### config.mk
export PLATFORM = ihp-sg13g2
export DESIGN_NAME = gtx_tx_phase_sync
export DESIGN_NICKNAME = d
export VERILOG_FILES = /design/src/rtl/gtx_tx_phase_sync.sv
export SDC_FILE = /design/constraint.sdc
export NUM_CORES = 1
export LEC_CHECK = 0
export ABC_AREA = 1
export BUFFER_PORTS_ARGS = -buffer_cell sg13g2_buf_2
export CORE_MARGIN = 17
export CORE_UTILIZATION = 54
export CTS_BUF_LIST = sg13g2_buf_8
export CTS_CLUSTER_DIAMETER = 50
export CTS_CLUSTER_SIZE = 8
export DETAILED_ROUTE_END_ITERATION = 10
export HOLD_SLACK_MARGIN = 0.12
export PLACE_DENSITY = 0.78
export SYNTH_ARGS = -nofsm -noshare
export SYNTH_HDL_FRONTEND = slang
export SYNTH_SLANG_ARGS = --single-unit
### constraint.sdc
create_clock -name CLK -period 1.1 [get_ports CLK]
set_input_delay 0.11 -clock CLK [delete_from_list [all_inputs] [get_ports CLK]]
set_output_delay 0.11 -clock CLK [all_outputs]
set_load 0.1 [all_outputs]
### src/rtl/gtx_tx_phase_sync.sv
// GTX TX buffer-bypass phase-alignment sequencer (TXENPMAPHASEALIGN then TXPMASETPHASE).
// Optional macro TX_PHASE_RESYNC_EN: loss of TXRESETDONE in Sync_Done reruns the sequence.
module gtx_tx_phase_sync #(
    parameter int ALIGN_WAIT = 32,
    parameter int PHASE_WAIT = 8192,
    parameter int CNT_W      = 14
) (
    input  logic CLK,
    input  logic RST,
    input  logic GTX_RST,
    input  logic TX_RESETDONE,
    output logic TXENPMAPHASEALIGN,
    output logic TXPMASETPHASE,
    output logic SYNC_DONE,
    output logic SYNC_BUSY
);

    typedef enum logic [2:0] {
        ST_RST_HOLD,
        ST_W4_RST_DONE,
        ST_ALIGN_WAIT,
        ST_PHASE_SET,
        ST_SYNC_DONE
    } state_t;

    localparam logic [CNT_W-1:0] ALIGN_LAST = CNT_W'(ALIGN_WAIT - 1);
    localparam logic [CNT_W-1:0] PHASE_LAST = CNT_W'(PHASE_WAIT - 1);

    state_t           r_state;
    state_t           w_next;
    logic [CNT_W-1:0] r_cnt;
    logic [CNT_W-1:0] w_cnt_next;
    logic             r_sync1;
    logic             r_rd_s;
    logic             r_txen;
    logic             r_txpma;
    logic             r_done;
    logic             r_busy;
    logic             w_txen;
    logic             w_txpma;
    logic             w_done;
    logic             w_busy;

    // NOTE: sequential state uses non-blocking assignments so every flop samples pre-edge values.
    always_ff @(posedge CLK or posedge RST) begin
        if (RST) begin
            r_sync1 <= 1'b0;
            r_rd_s  <= 1'b0;
            r_state <= ST_RST_HOLD;
            r_cnt   <= '0;
        end else begin
            r_sync1 <= TX_RESETDONE;
            r_rd_s  <= r_sync1;
            r_state <= w_next;
            r_cnt   <= w_cnt_next;
        end
    end

    // GTX_RST overrides everything; losing rd_s mid-sequence restarts from W4RstDone.
    always_comb begin
        w_next = r_state;
        if (GTX_RST) begin
            w_next = ST_RST_HOLD;
        end else begin
            case (r_state)
                ST_RST_HOLD:    w_next = ST_W4_RST_DONE;
                ST_W4_RST_DONE: if (r_rd_s) w_next = ST_ALIGN_WAIT;
                ST_ALIGN_WAIT: begin
                    if (!r_rd_s)                 w_next = ST_W4_RST_DONE;
                    else if (r_cnt == ALIGN_LAST) w_next = ST_PHASE_SET;
                end
                ST_PHASE_SET: begin
                    if (!r_rd_s)                 w_next = ST_W4_RST_DONE;
                    else if (r_cnt == PHASE_LAST) w_next = ST_SYNC_DONE;
                end
                ST_SYNC_DONE: begin
`ifdef TX_PHASE_RESYNC_EN
                    if (!r_rd_s) w_next = ST_W4_RST_DONE;
`else
                    w_next = ST_SYNC_DONE;
`endif
                end
                default:        w_next = ST_RST_HOLD;
            endcase
        end
    end

    // Counter restarts on every state change and saturates at the terminal value.
    always_comb begin
        w_cnt_next = r_cnt;
        if (w_next != r_state) begin
            w_cnt_next = '0;
        end else if ((r_state == ST_ALIGN_WAIT && r_cnt != ALIGN_LAST) ||
                     (r_state == ST_PHASE_SET  && r_cnt != PHASE_LAST)) begin
            w_cnt_next = r_cnt + CNT_W'(1);
        end
    end

    // NOTE: every output gets a default first so this decode cannot infer latches.
    always_comb begin
        w_txen  = 1'b0;
        w_txpma = 1'b0;
        w_done  = 1'b0;
        w_busy  = 1'b0;
        case (w_next)
            ST_W4_RST_DONE: w_busy = 1'b1;
            ST_ALIGN_WAIT: begin
                w_txen = 1'b1;
                w_busy = 1'b1;
            end
            ST_PHASE_SET: begin
                w_txen  = 1'b1;
                w_txpma = 1'b1;
                w_busy  = 1'b1;
            end
            ST_SYNC_DONE: begin
                w_txen = 1'b1;
                w_done = 1'b1;
            end
            default: ;
        endcase
    end

    always_ff @(posedge CLK or posedge RST) begin
        if (RST) begin
            r_txen  <= 1'b0;
            r_txpma <= 1'b0;
            r_done  <= 1'b0;
            r_busy  <= 1'b0;
        end else begin
            r_txen  <= w_txen;
            r_txpma <= w_txpma;
            r_done  <= w_done;
            r_busy  <= w_busy;
        end
    end

    assign TXENPMAPHASEALIGN = r_txen;
    assign TXPMASETPHASE     = r_txpma;
    assign SYNC_DONE         = r_done;
    assign SYNC_BUSY         = r_busy;

`ifndef SYNTHESIS
    string statename;
    always_comb begin
        case (r_state)
            ST_RST_HOLD:    statename = "Rst_Hold";
            ST_W4_RST_DONE: statename = "W4RstDone";
            ST_ALIGN_WAIT:  statename = "Align_Wait";
            ST_PHASE_SET:   statename = "Phase_Set";
            ST_SYNC_DONE:   statename = "Sync_Done";
            default:        statename = "Unknown";
        endcase
    end
`endif

endmodule

==> results of run 1 <==
-- cell usage in the layout, fill, tap and decap left out, drive strengths merged --
master       synthesis  layout
a21oi                3       3
nand2b               8       8
dfrbpq              22      22
inv                 15      18
dlygate4sd3          0       1
nand3               10      10
xor2                 3       3
nor2b                3       3
buf                  2      61
and2                 1       1
nor4                 1       1
xnor2                7       7
o21ai                1       1
nor2                28      28
nor3                 5       5
nand2               29      29
-- metrics by stage --
| stage | util | std cells | setup TNS [ns] | hold WS (ns) |
|---|---|---|---|---|
| final | 0.7959 | 201 | -2.364 | 0.1922 |
| after global routing | 0.7959 | 201 | -4.329 | 0.1955 |
| after CTS | 0.7742 | 198 | -2.443 | 0.1923 |
| after detailed placement | 0.7137 | 184 | -2.477 | 0.1842 |
| after global placement | 0.7137 | 184 | -1.679 | 0.1837 |
| after floorplan | - | 138 | -1.292 | 0.1422 |
-- synth_stat cells (all sizes together) --
cell,count,area (um^2)
nor4,1,10.89
xnor2,7,101.6
xor2,3,43.55
nor3,5,45.36
buf,2,23.59
nor2b,3,30.84
dfrbpq,22,1078
nand3,10,90.72
o21ai,1,9.072
inv,15,83.46
and2,1,9.072
nand2,29,225.0
nor2,28,250.4
a21oi,3,27.22
nand2b,8,72.58
-- timing repair --
action | CTS | global route
setup buffers | 5 | 3
endpoints found under the setup margin | 14 | 16
hold endpoints to repair | 1 | 0
hold buffers | 1 | 0
pin swaps | 9 | 9
gates resized for setup | 6 | 9
-- kinds of logic after synthesis --
group           synth area share
compound gates           0.01727
xor+xnor                 0.06908
buf+inv                  0.05095
flops                     0.5130
simple gates              0.3497
-- sequential cells by signal, indices dropped and copies added, names as in the netlist --
| register | cells |
|---|---|
| r_rd_s | 1 |
| SYNC_DONE | 1 |
| r_sync1 | 1 |
| TXENPMAPHASEALIGN | 1 |
| r_cnt | 14 |
| TXPMASETPHASE | 1 |
| SYNC_BUSY | 1 |
| r_state | 2 |
-- power by group --
part           switching [uW]  internal (uW)
logic                    95.5           70.9
clock network             208            343
registers                6.28           1110
-- cell type report --
type | count | area (um^2) | share of cell area
timing repair buffer | 57 | 493.5 | 0.1766
inverter | 15 | 83.46 | 0.02987
sequential | 22 | 1087 | 0.3890
multi-input combinational | 99 | 996.1 | 0.3565
clock buffer | 5 | 117.9 | 0.04221
clock inverter | 3 | 16.33 | 0.005844
-- how the worst max path moves through the flow --
stage | from | to | slack, ns | depth (start not counted)
after floorplan | r_cnt[0] | r_cnt[10] | -0.12 | 13
final | r_cnt[2] | r_cnt[10] | -0.21 | 12
after CTS | r_cnt[2] | r_cnt[2] | -0.20 | 14
after detailed placement | r_cnt[1] | r_cnt[2] | -0.20 | 14
after global placement | r_cnt[1] | r_cnt[13] | -0.14 | 10
after global routing | r_cnt[6] | r_cnt[2] | -0.32 | 14
-- worst register-to-register path, delay by kind of cell (launching register included) --
family,cells,stage delay [ns]
and+or+nand+nor,6,0.50
buffers and inverters,5,0.38
DFF,1,0.19
xor gates and xnor gates,1,0.12
-- metal layers --
layer	share of wire	GRT usage	wire, um	vias up
Metal3	0.41	0.08898	1367	6
Metal4	0.0047	0	16	0
Metal2	0.59	0.1563	1989	392
Metal5	0	0	0	-
Metal1	-	-	-	572
==> metrics.md, run 1 <==
| Metric | Value |
|---|---|
| Max incr delay on CP | `approximately 0.19 ns` |
| Tap Count | `0` |
| Root buffer cell | `buf_8` |
| Tcrit/Tclk final | `1.192` |
| Fillers | `between 100 and 150` |
| Sequential share of the synthesized area | `0.5130` |
| Largest net degree at the start of global routing | `9` |
| Crit path DAT | `roughly 1.3 ns` |
| Placement Setup Slack | `-0.2029 ns` |
| Most used cell, CP | `buf_1` |
| Global route total overflow | `0` |
| Antenna violations before repair | `0` |
| RR Endpoint | `r_cnt[10]` |
| FP Rows | `15` |
| Final #Nets | `between 200 and 250` |
| WHS Endpoint | `r_rd_s` |
| Worst hold path depth | `0` |
| Clock sinks | `22` |
| Synth warnings | `1` |
| DRC Markers | `0` |
| Routed WL | `between 3000 and 4000 um` |
| R2R setup slack | `-0.21 ns` |
| Max-fanout violation count | `0` |
| First-pass GRT wire length | `between 5000 and 6000 um` |
| Width of the die | `roughly 96 um` |
| Final Critical Period | `~1.3 ns` |
| Setup violators final | `14` |
| CTS tree | `done` |
| Pwr dens | `between 600 and 700 nW/um^2` |
| TritonRoute pass-1 iters | `4` |
| GPL Wtd Cong | `approximately 0.47` |
| Max FO, Critical Path | `3` |
| Avg Cell Area, Syn | `about 15 um^2` |
| Largest delay share family, worst path | `simple AND/OR/NAND/NOR gates` |
| Starting Density | `0.5984` |
| Post-synth cell types | `20` |
| GRT Total Usage | `0.05910` |
| Synthesized Nets | `between 100 and 150` |
| Syn Inst Count | `138` |
| CTS Buf Count | `5` |
| Failing checks | `negative setup slack` |
| Final max-slew violation count | `0` |
| CP startpoint kind | `register` |
| Skew-Pair Late Insertion Delay | `0.14 ns` |
| CP max-delay cell | `dfrbpq_2` |
| FF-to-FF path depth | `12` |
| Die Y | `96.38 um` |
| RSZ-0062 raised after global routing | `yes` |
| Fin worst setup slack | `-0.2109 ns` |
| Rel. slew slack | `0.9079` |
| Setup crit end kind | `register` |
| Max cap viols | `0` |
| Share of layout cells above drive strength 1 | `0.2935` |
| Critical-path cell list | `nand2_2 > nor2_2 > nand3_1 > buf_1 > nor3_2 > buf_1 > buf_1 > buf_1 > buf_1 > nand3_1 > xor2_1 > nor2_2` |
| Critical R2R Launch | `r_cnt[2]` |
| Achievable Freq | `around 760 MHz` |
| DR vias | `970` |
| Vias in the first global route | `between 1000 and 1500` |
| Post-route cell area | `2794 um^2` |
| WP buf/inv | `5` |
| DR vias/cell | `~4.8` |
| Initial DRC count | `52` |
| Final Hold Vio Count | `0` |
| Worst-margin pin slew | `~0.23 ns` |
| Post-Syn Area | `2101 um^2` |
| Hold_sp | `r_sync1` |
| Antenna Cells | `0` |
| H-tree levels | `2` |
| Clk_skew | `roughly 0.0043 ns` |
| Critical path class | `register to register` |
| CP required | `1.12 ns` |
| I/O pin cnt | `8` |
| P&R area growth vs syn | `32.99%` |
| Clock slew at the register clock pins of the worst setup and hold paths | `~0.03 ns` |
| Placed inst area | `between 2000 and 3000 um^2` |
| Routed Antenna Nets | `0` |
| Total power | `about 1800 uW` |
| Core box area | `3511 um^2` |
| Average wire per standard cell | `16.79 um` |
| Die area | `slightly above 9000 um^2` |
| P_leak | `between 0.06 and 0.07 uW` |
| CTS Buffer Depth | `2` |
| DP Wirelength | `2529 um` |
| Count of input and output buffers | `7` |
| VDD IR max | `approximately 5.6 mV` |
| Hold WC Path Type | `register to register` |
| #FFs+latches synth | `22` |
| Outcome | `complete, but fails checks` |
Note: power is estimated with default switching activity, not from simulation.
==> run 2: changes to the inputs <==
REMOVE_ABC_BUFFERS = 1   (was default)
==> metrics.md, run 2 (synthesis results as in run 1) <==
| Metric | Value |
|---|---|
| Most frequent cells in the layout | `50 x buf_1, 19 x dfrbpq_1, 19 x nor2_2` |
| CTS tree | `done` |
| Rel. slew slack | `0.9038 (-0.004005)` |
| Fin worst setup slack | `-0.2205 ns (-0.009624 ns)` |
| Max-fanout violation count | `0 (unchanged)` |
| TritonRoute pass-1 iters | `4 (unchanged)` |
| P&R area growth vs syn | `38.77%` |
| CP max-delay cell | `dfrbpq_2` |
| Critical R2R Launch | `r_cnt[3]` |
| Initial DRC count | `79 (+52%)` |
| Total power | `1843 uW (+0.77%)` |
| FF-to-FF path depth | `11 (-1)` |
| RR Endpoint | `r_cnt[13]` |
| Hold_sp | `r_sync1` |
| DR vias | `1113 (+15%)` |
| WP buf/inv | `2 (-3)` |
| Final max-slew violation count | `0 (unchanged)` |
| Clock Power Share | `0.291 (-0.010)` |
| Die area | `9288 um^2 (unchanged)` |
| Post-route cell area | `2916 um^2 (+4.4%)` |
| Worst-margin pin slew | `0.2411 ns (+0.01004 ns)` |
| DP Wirelength | `2571 um (+1.7%)` |
| Largest delay share family, worst path | `simple AND/OR/NAND/NOR gates` |
| Pwr dens | `632.0 nW/um^2 (-3.4%)` |
| Outcome | `complete, but fails checks` |
| CP required | `1.13 ns (about the same)` |
| R2R setup slack | `-0.22 ns (about the same)` |
| Most used cell, CP | `nand3_1` |
| Root buffer cell | `buf_8` |
| Setup crit end kind | `register` |
| Crit path DAT | `1.35 ns (about the same)` |
| Antenna violations before repair | `0 (unchanged)` |
| Max incr delay on CP | `0.19 ns (about the same)` |
| GPL Wtd Cong | `0.4711 (about the same)` |
| Count of input and output buffers | `7 (unchanged)` |
| Worst hold path depth | `0 (unchanged)` |
| DRC Markers | `0 (unchanged)` |
| Routed WL | `4044 um (+20%)` |
| P_leak | `0.06208 uW (-1.3%)` |
| Global route total overflow | `0 (unchanged)` |
| Stages on worst setup path | `11 (-1)` |
| Metal2 WL | `2220 um (+12%)` |
| Routed Antenna Nets | `0 (unchanged)` |
| Largest net degree at the start of global routing | `9 (unchanged)` |
| VDD IR max | `6.388 mV (+14%)` |
| Antenna Cells | `0 (unchanged)` |
| Core box area | `3511 um^2 (unchanged)` |
| Average wire per standard cell | `19.17 um (+14%)` |
| CTS Buffer Depth | `2 (unchanged)` |
| CTS Buf Count | `5 (unchanged)` |
| Clock slew at the register clock pins of the worst setup and hold paths | `0.03 ns (about the same)` |
| Largest register by flop count | `r_cnt` |
| DR vias/cell | `5.275 (+9.3%)` |
| Width of the die | `96.38 um (unchanged)` |
| Metal3 WL post-DR | `1444 um (+5.6%)` |
| Final Critical Period | `1.321 ns (+0.009624 ns)` |
| Final Hold Vio Count | `0 (unchanged)` |
| Clk_skew | `0.002750 ns (-0.001541 ns)` |
| Placed inst area | `2482 um^2 (-0.94%)` |
| Failing checks | `negative setup slack` |
| Metal4 wire length | `379 um (+2300%)` |
| Biggest regs | `r_cnt x14, r_state x2` |
| Critical-path cell list | `nand2_2 > nor2_2 > nand3_1 > buf_1 > nor3_2 > nand3_1 > buf_1 > nor3_1 > nand3_1 > nand2_1 > nor2_2` |
| Switching Share | `0.1675 (-0.001696)` |
| Max reg flops | `14 (unchanged)` |
| FP Rows | `15 (unchanged)` |
| Critical path class | `register to register` |
| H-tree levels | `2 (unchanged)` |
| Commonest non-fill, non-tap cell in the layout | `buf_1` |
| GRT Total Usage | `0.06296 (+0.003864)` |
| Achievable Freq | `757.3 MHz (-0.73%)` |
| Die Y | `96.38 um (unchanged)` |
| Int Pwr | `1534 uW (+0.98%)` |
| Max FO, Critical Path | `3 (unchanged)` |
| Setup TNS | `-2.808 ns (-0.4441 ns)` |
| CP startpoint kind | `register` |
| Final #Nets | `215 (+5.4%)` |
| First-pass GRT wire length | `6220 um (+6.7%)` |
| Hold WC Path Type | `register to register` |
| Vias in the first global route | `1088 (+3.9%)` |
| WHS Endpoint | `r_rd_s` |
| Tcrit/Tclk final | `1.200 (+0.008749)` |
| Share of layout cells above drive strength 1 | `0.3128 (+0.01926)` |
| Clock sinks | `22 (unchanged)` |
| Skew-Pair Late Insertion Delay | `0.14 ns (about the same)` |
| Starting Density | `0.5984 (unchanged)` |
| I/O pin cnt | `8 (unchanged)` |
| Tap Count | `0 (unchanged)` |
| Flop pwr share | `0.603 (-0.005)` |
| Switching pwr | `308.7 uW (-0.24%)` |
| Setup violators final | `14 (unchanged)` |
| Comb power frac | `0.107 (+0.016)` |
| RSZ-0062 raised after global routing | `yes` |
| Max cap viols | `0 (unchanged)` |
run 2: worst max path at each step:
| stage | to | slack, ns | startpoint |
|---|---|---|---|
| final | r_cnt[13] | -0.22 | r_cnt[3] |
| after global routing | r_cnt[13] | -0.33 | r_cnt[3] |
| after CTS | r_cnt[13] | -0.20 | r_cnt[1] |
| after floorplan | r_cnt[13] | -0.57 | SYNC_DONE |
| after detailed placement | r_cnt[13] | -0.26 | r_cnt[2] |
| after global placement | r_cnt[13] | -0.15 | r_cnt[2] |
run 2: repair_timing:
| item | in CTS | in global routing |
|---|---|---|
| endpoints found under the setup margin | 14 | 19 |
| hold buffers | 1 | 0 |
| pin swaps | 3 | 10 |
| endpoints found under the hold margin | 1 | 0 |
| setup buffers | 17 | 4 |
| resized for setup | 7 | 28 |
run 2: per-stage QoR:
step,worst slack (ns),util,hold slack [ns],cells
floorplan,-0.5674,-,0.1422,136
global placement,-0.1483,0.7070,0.1846,188
detailed placement,-0.2556,0.7070,0.1859,188
CTS,-0.1959,0.7917,0.1937,213
global route,-0.3293,0.8305,0.2045,211
finish,-0.2205,0.8305,0.2006,211
run 2: final cells by class:
type	count	area [um^2]
inverter	15	83.46
timing repair buffer	68	609.6
sequential	22	1083
fill	125	595.1
clock buffer	5	117.9
multi-input combinational	99	1011
clock inverter	2	10.89
run 2: per-layer routing:
| layer | vias up | GRT usage | share of wire |
|---|---|---|---|
| Metal1 | 588 | - | - |
| Metal2 | 473 | 0.1728 | 0.55 |
| Metal3 | 52 | 0.08661 | 0.36 |
| Metal4 | 0 | 0.004785 | 0.094 |
| Metal5 | - | 0 | 0 |
run 2: power groups by stage:
| stage | clock, uW | combinational (uW) | sequential [uW] |
|---|---|---|---|
| 6_report | 535 | 197 | 1110 |
| 5_1_grt | 589 | 211 | 1110 |
| 4_1_cts | 547 | 143 | 1110 |
| 3_5_place_dp | 0 | 136 | 1120 |
| 3_3_place_gp | 0 | 131 | 1120 |
| 2_1_floorplan | 0 | 56.2 | 1140 |
==> run 3: changes to the inputs <==
CORE_AREA = 17 17 80 83   (was default)
CORE_MARGIN = default   (was 17)
CORE_UTILIZATION = default   (was 54)
DIE_AREA = 0 0 97 100   (was default)
PLACE_DENSITY = 0.75   (was 0.78)
clock period = 1.44 ns   (was 1.1 ns; I/O delays follow)
==> metrics.md, run 3 (synthesis results as in run 1) <==
| Metric | Value |
|---|---|
| Outcome | `completed` |
| Critical path class | `register to register` |
| Vias in the first global route | `891 (-18%)` |
| H-tree levels | `2 (unchanged)` |
| Busiest grt layer | `Metal2` |
| Skew-Pair Late Insertion Delay | `0.14 ns (about the same)` |
| Antenna violations before repair | `0 (unchanged)` |
| Rel. slew slack | `0.9029 (-0.0009430)` |
| DP Wirelength | `2204 um (-14%)` |
| VDD IR max | `4.223 mV (-34%)` |
| Routed Antenna Nets | `0 (unchanged)` |
| P&R area growth vs syn | `16.23%` |
| Achievable Freq | `738.1 MHz (-2.5%)` |
| Root buffer cell | `buf_8` |
| Most frequent cells in the layout | `24 x nand2_1, 18 x dfrbpq_1, 18 x nor2_2` |
| CTS tree | `done` |
| P_leak | `0.09423 uW (+52%)` |
| Final max-slew violation count | `0 (unchanged)` |
| Die Y | `100 um (+3.8%)` |
| Setup TNS | `0 ns (+2.808 ns)` |
| CP required | `1.46 ns (+0.33 ns)` |
| Core box area | `3774 um^2 (+7.5%)` |
| First-pass GRT wire length | `5040 um (-19%)` |
| Die area | `9700 um^2 (+4.4%)` |
| DRC Markers | `0 (unchanged)` |
| Largest register by flop count | `r_cnt` |
| Biggest regs | `r_cnt x14, r_state x2` |
| Antenna Cells | `0 (unchanged)` |
| Global route total overflow | `0 (unchanged)` |
| Setup crit end kind | `register` |
| Starting Density | `0.5567 (-0.04172)` |
| Share of layout cells above drive strength 1 | `0.2822 (-0.03059)` |
| Final Hold Vio Count | `0 (unchanged)` |
| Grt Metal2 use | `0.1343 (-0.03852)` |
| Crit path DAT | `1.38 ns (+0.03 ns)` |
| Clock sinks | `22 (unchanged)` |
| Post-route cell area | `2442 um^2 (-16%)` |
| Placed inst area | `2186 um^2 (-12%)` |
| Clk_skew | `0.001767 ns (-0.0009828 ns)` |
| CP startpoint kind | `register` |
| GPL Wtd Cong | `0.4714 (about the same)` |
| DR vias | `896 (-19%)` |
| Max reg flops | `14 (unchanged)` |
| Hold WC Path Type | `register to register` |
| Final non-filler cell total | `163 (-23%)` |
| Pwr dens | `559.2 nW/um^2 (-12%)` |
| CTS Buf Count | `5 (unchanged)` |
| Largest net degree at the start of global routing | `9 (unchanged)` |
| Fin worst setup slack | `0.08518 ns (+0.3057 ns)` |
| DR vias/cell | `5.497 (+4.2%)` |
| Max cap viols | `0 (unchanged)` |
| Max-fanout violation count | `0 (unchanged)` |
| Metal4 usage | `0 (-0.004785)` |
| TritonRoute pass-1 iters | `4 (unchanged)` |
| Commonest non-fill, non-tap cell in the layout | `nand2_1` |
| Routed WL | `3138 um (-22%)` |
| Metal3 Usage GRT | `0.07710 (-0.009516)` |
| I/O pin cnt | `8 (unchanged)` |
| FP Rows | `16 (+1)` |
| Average wire per standard cell | `19.25 um (+0.45%)` |
| Tcrit/Tclk final | `0.9408 (-0.2596)` |
| Cell count after placement | `149 (-21%)` |
| Max FO, Critical Path | `6 (+3)` |
| Initial DRC count | `115 (+46%)` |
| Setup violators final | `0 (-14)` |
| Final Critical Period | `1.355 ns (+0.03428 ns)` |
| GRT Total Usage | `0.05070 (-0.01226)` |
| Width of the die | `97 um (+0.65%)` |
| Tap Count | `0 (unchanged)` |
| Clock slew at the register clock pins of the worst setup and hold paths | `0.03 ns (about the same)` |
| Count of input and output buffers | `7 (unchanged)` |
| Worst-margin pin slew | `0.2435 ns (+0.002364 ns)` |
| CTS Buffer Depth | `2 (unchanged)` |
| Worst Hold Slack | `0.1908 ns (-0.009792 ns)` |
| RSZ-0062 raised after global routing | `yes` |
| Placement Setup Slack | `0.03580 ns (+0.2914 ns)` |
| Final #Nets | `167 (-22%)` |
## run 3: cell type report
cell class	instances	area, um^2
flip-flops and latches	22	1085
clock inverters	2	10.89
repair buffers	20	190.5
inverters	15	83.46
clock buffers	5	117.9
multi-input cells	99	954.4
fillers	201	1332
## run 3: final timing paths
kind | startpoint | end | slack, ns | cells after the start
max in group asynchronous | RST | SYNC_BUSY | 0.78 | 3
worst min register to register | r_sync1 | r_rd_s | 0.19 | 0
min in group asynchronous | RST | r_cnt[3] | 0.35 | 2
worst max-delay path | r_cnt[9] | r_cnt[12] | 0.09 | 13
worst min-delay path | r_sync1 | r_rd_s | 0.19 | 0
worst max register to register | r_cnt[9] | r_cnt[12] | 0.09 | 13
## run 3: report_power, final
part           switching (uW)  total [uW]  internal, uW
Sequential               6.70         851           844
Combinational            69.9         105          35.1
Clock                     150         410           260
Total                     226        1370          1140
## run 3: critical path: stages (launching register included)
cell and delay, ns:
dfrbpq_1 0.23, nand2_1 0.09, nor3_1 0.12, nand2_1 0.08, nor2_2 0.10, nand2_2 0.07, nand2_2 0.04, nand2_2 0.05
inv_2 0.04, nor2_2 0.03, nor2_2 0.06, nand3_1 0.15, buf_4 0.14, nor2_2 0.05
## run 3: through the flow
stage / util / power (uW)
floorplan: - / 917.4
global placement: 0.5793 / 941.4
detailed placement: 0.5793 / 945.1
CTS: 0.6178 / 1362
global route: 0.6471 / 1412
finish: 0.6471 / 1366
## run 3: repair_timing
item	4_1_cts	5_1_grt
endpoints found under the setup margin	0	14
hold buffers	1	0
resized for setup	0	17
hold endpoints to repair	1	0
setup buffers	0	6
## run 3: layer usage
layer	share of wire	routed length (um)	up-vias
Metal1	-	-	500
Metal2	0.58	1807	381
Metal3	0.40	1249	15
Metal4	0.026	82	0
Metal5	0	0	-
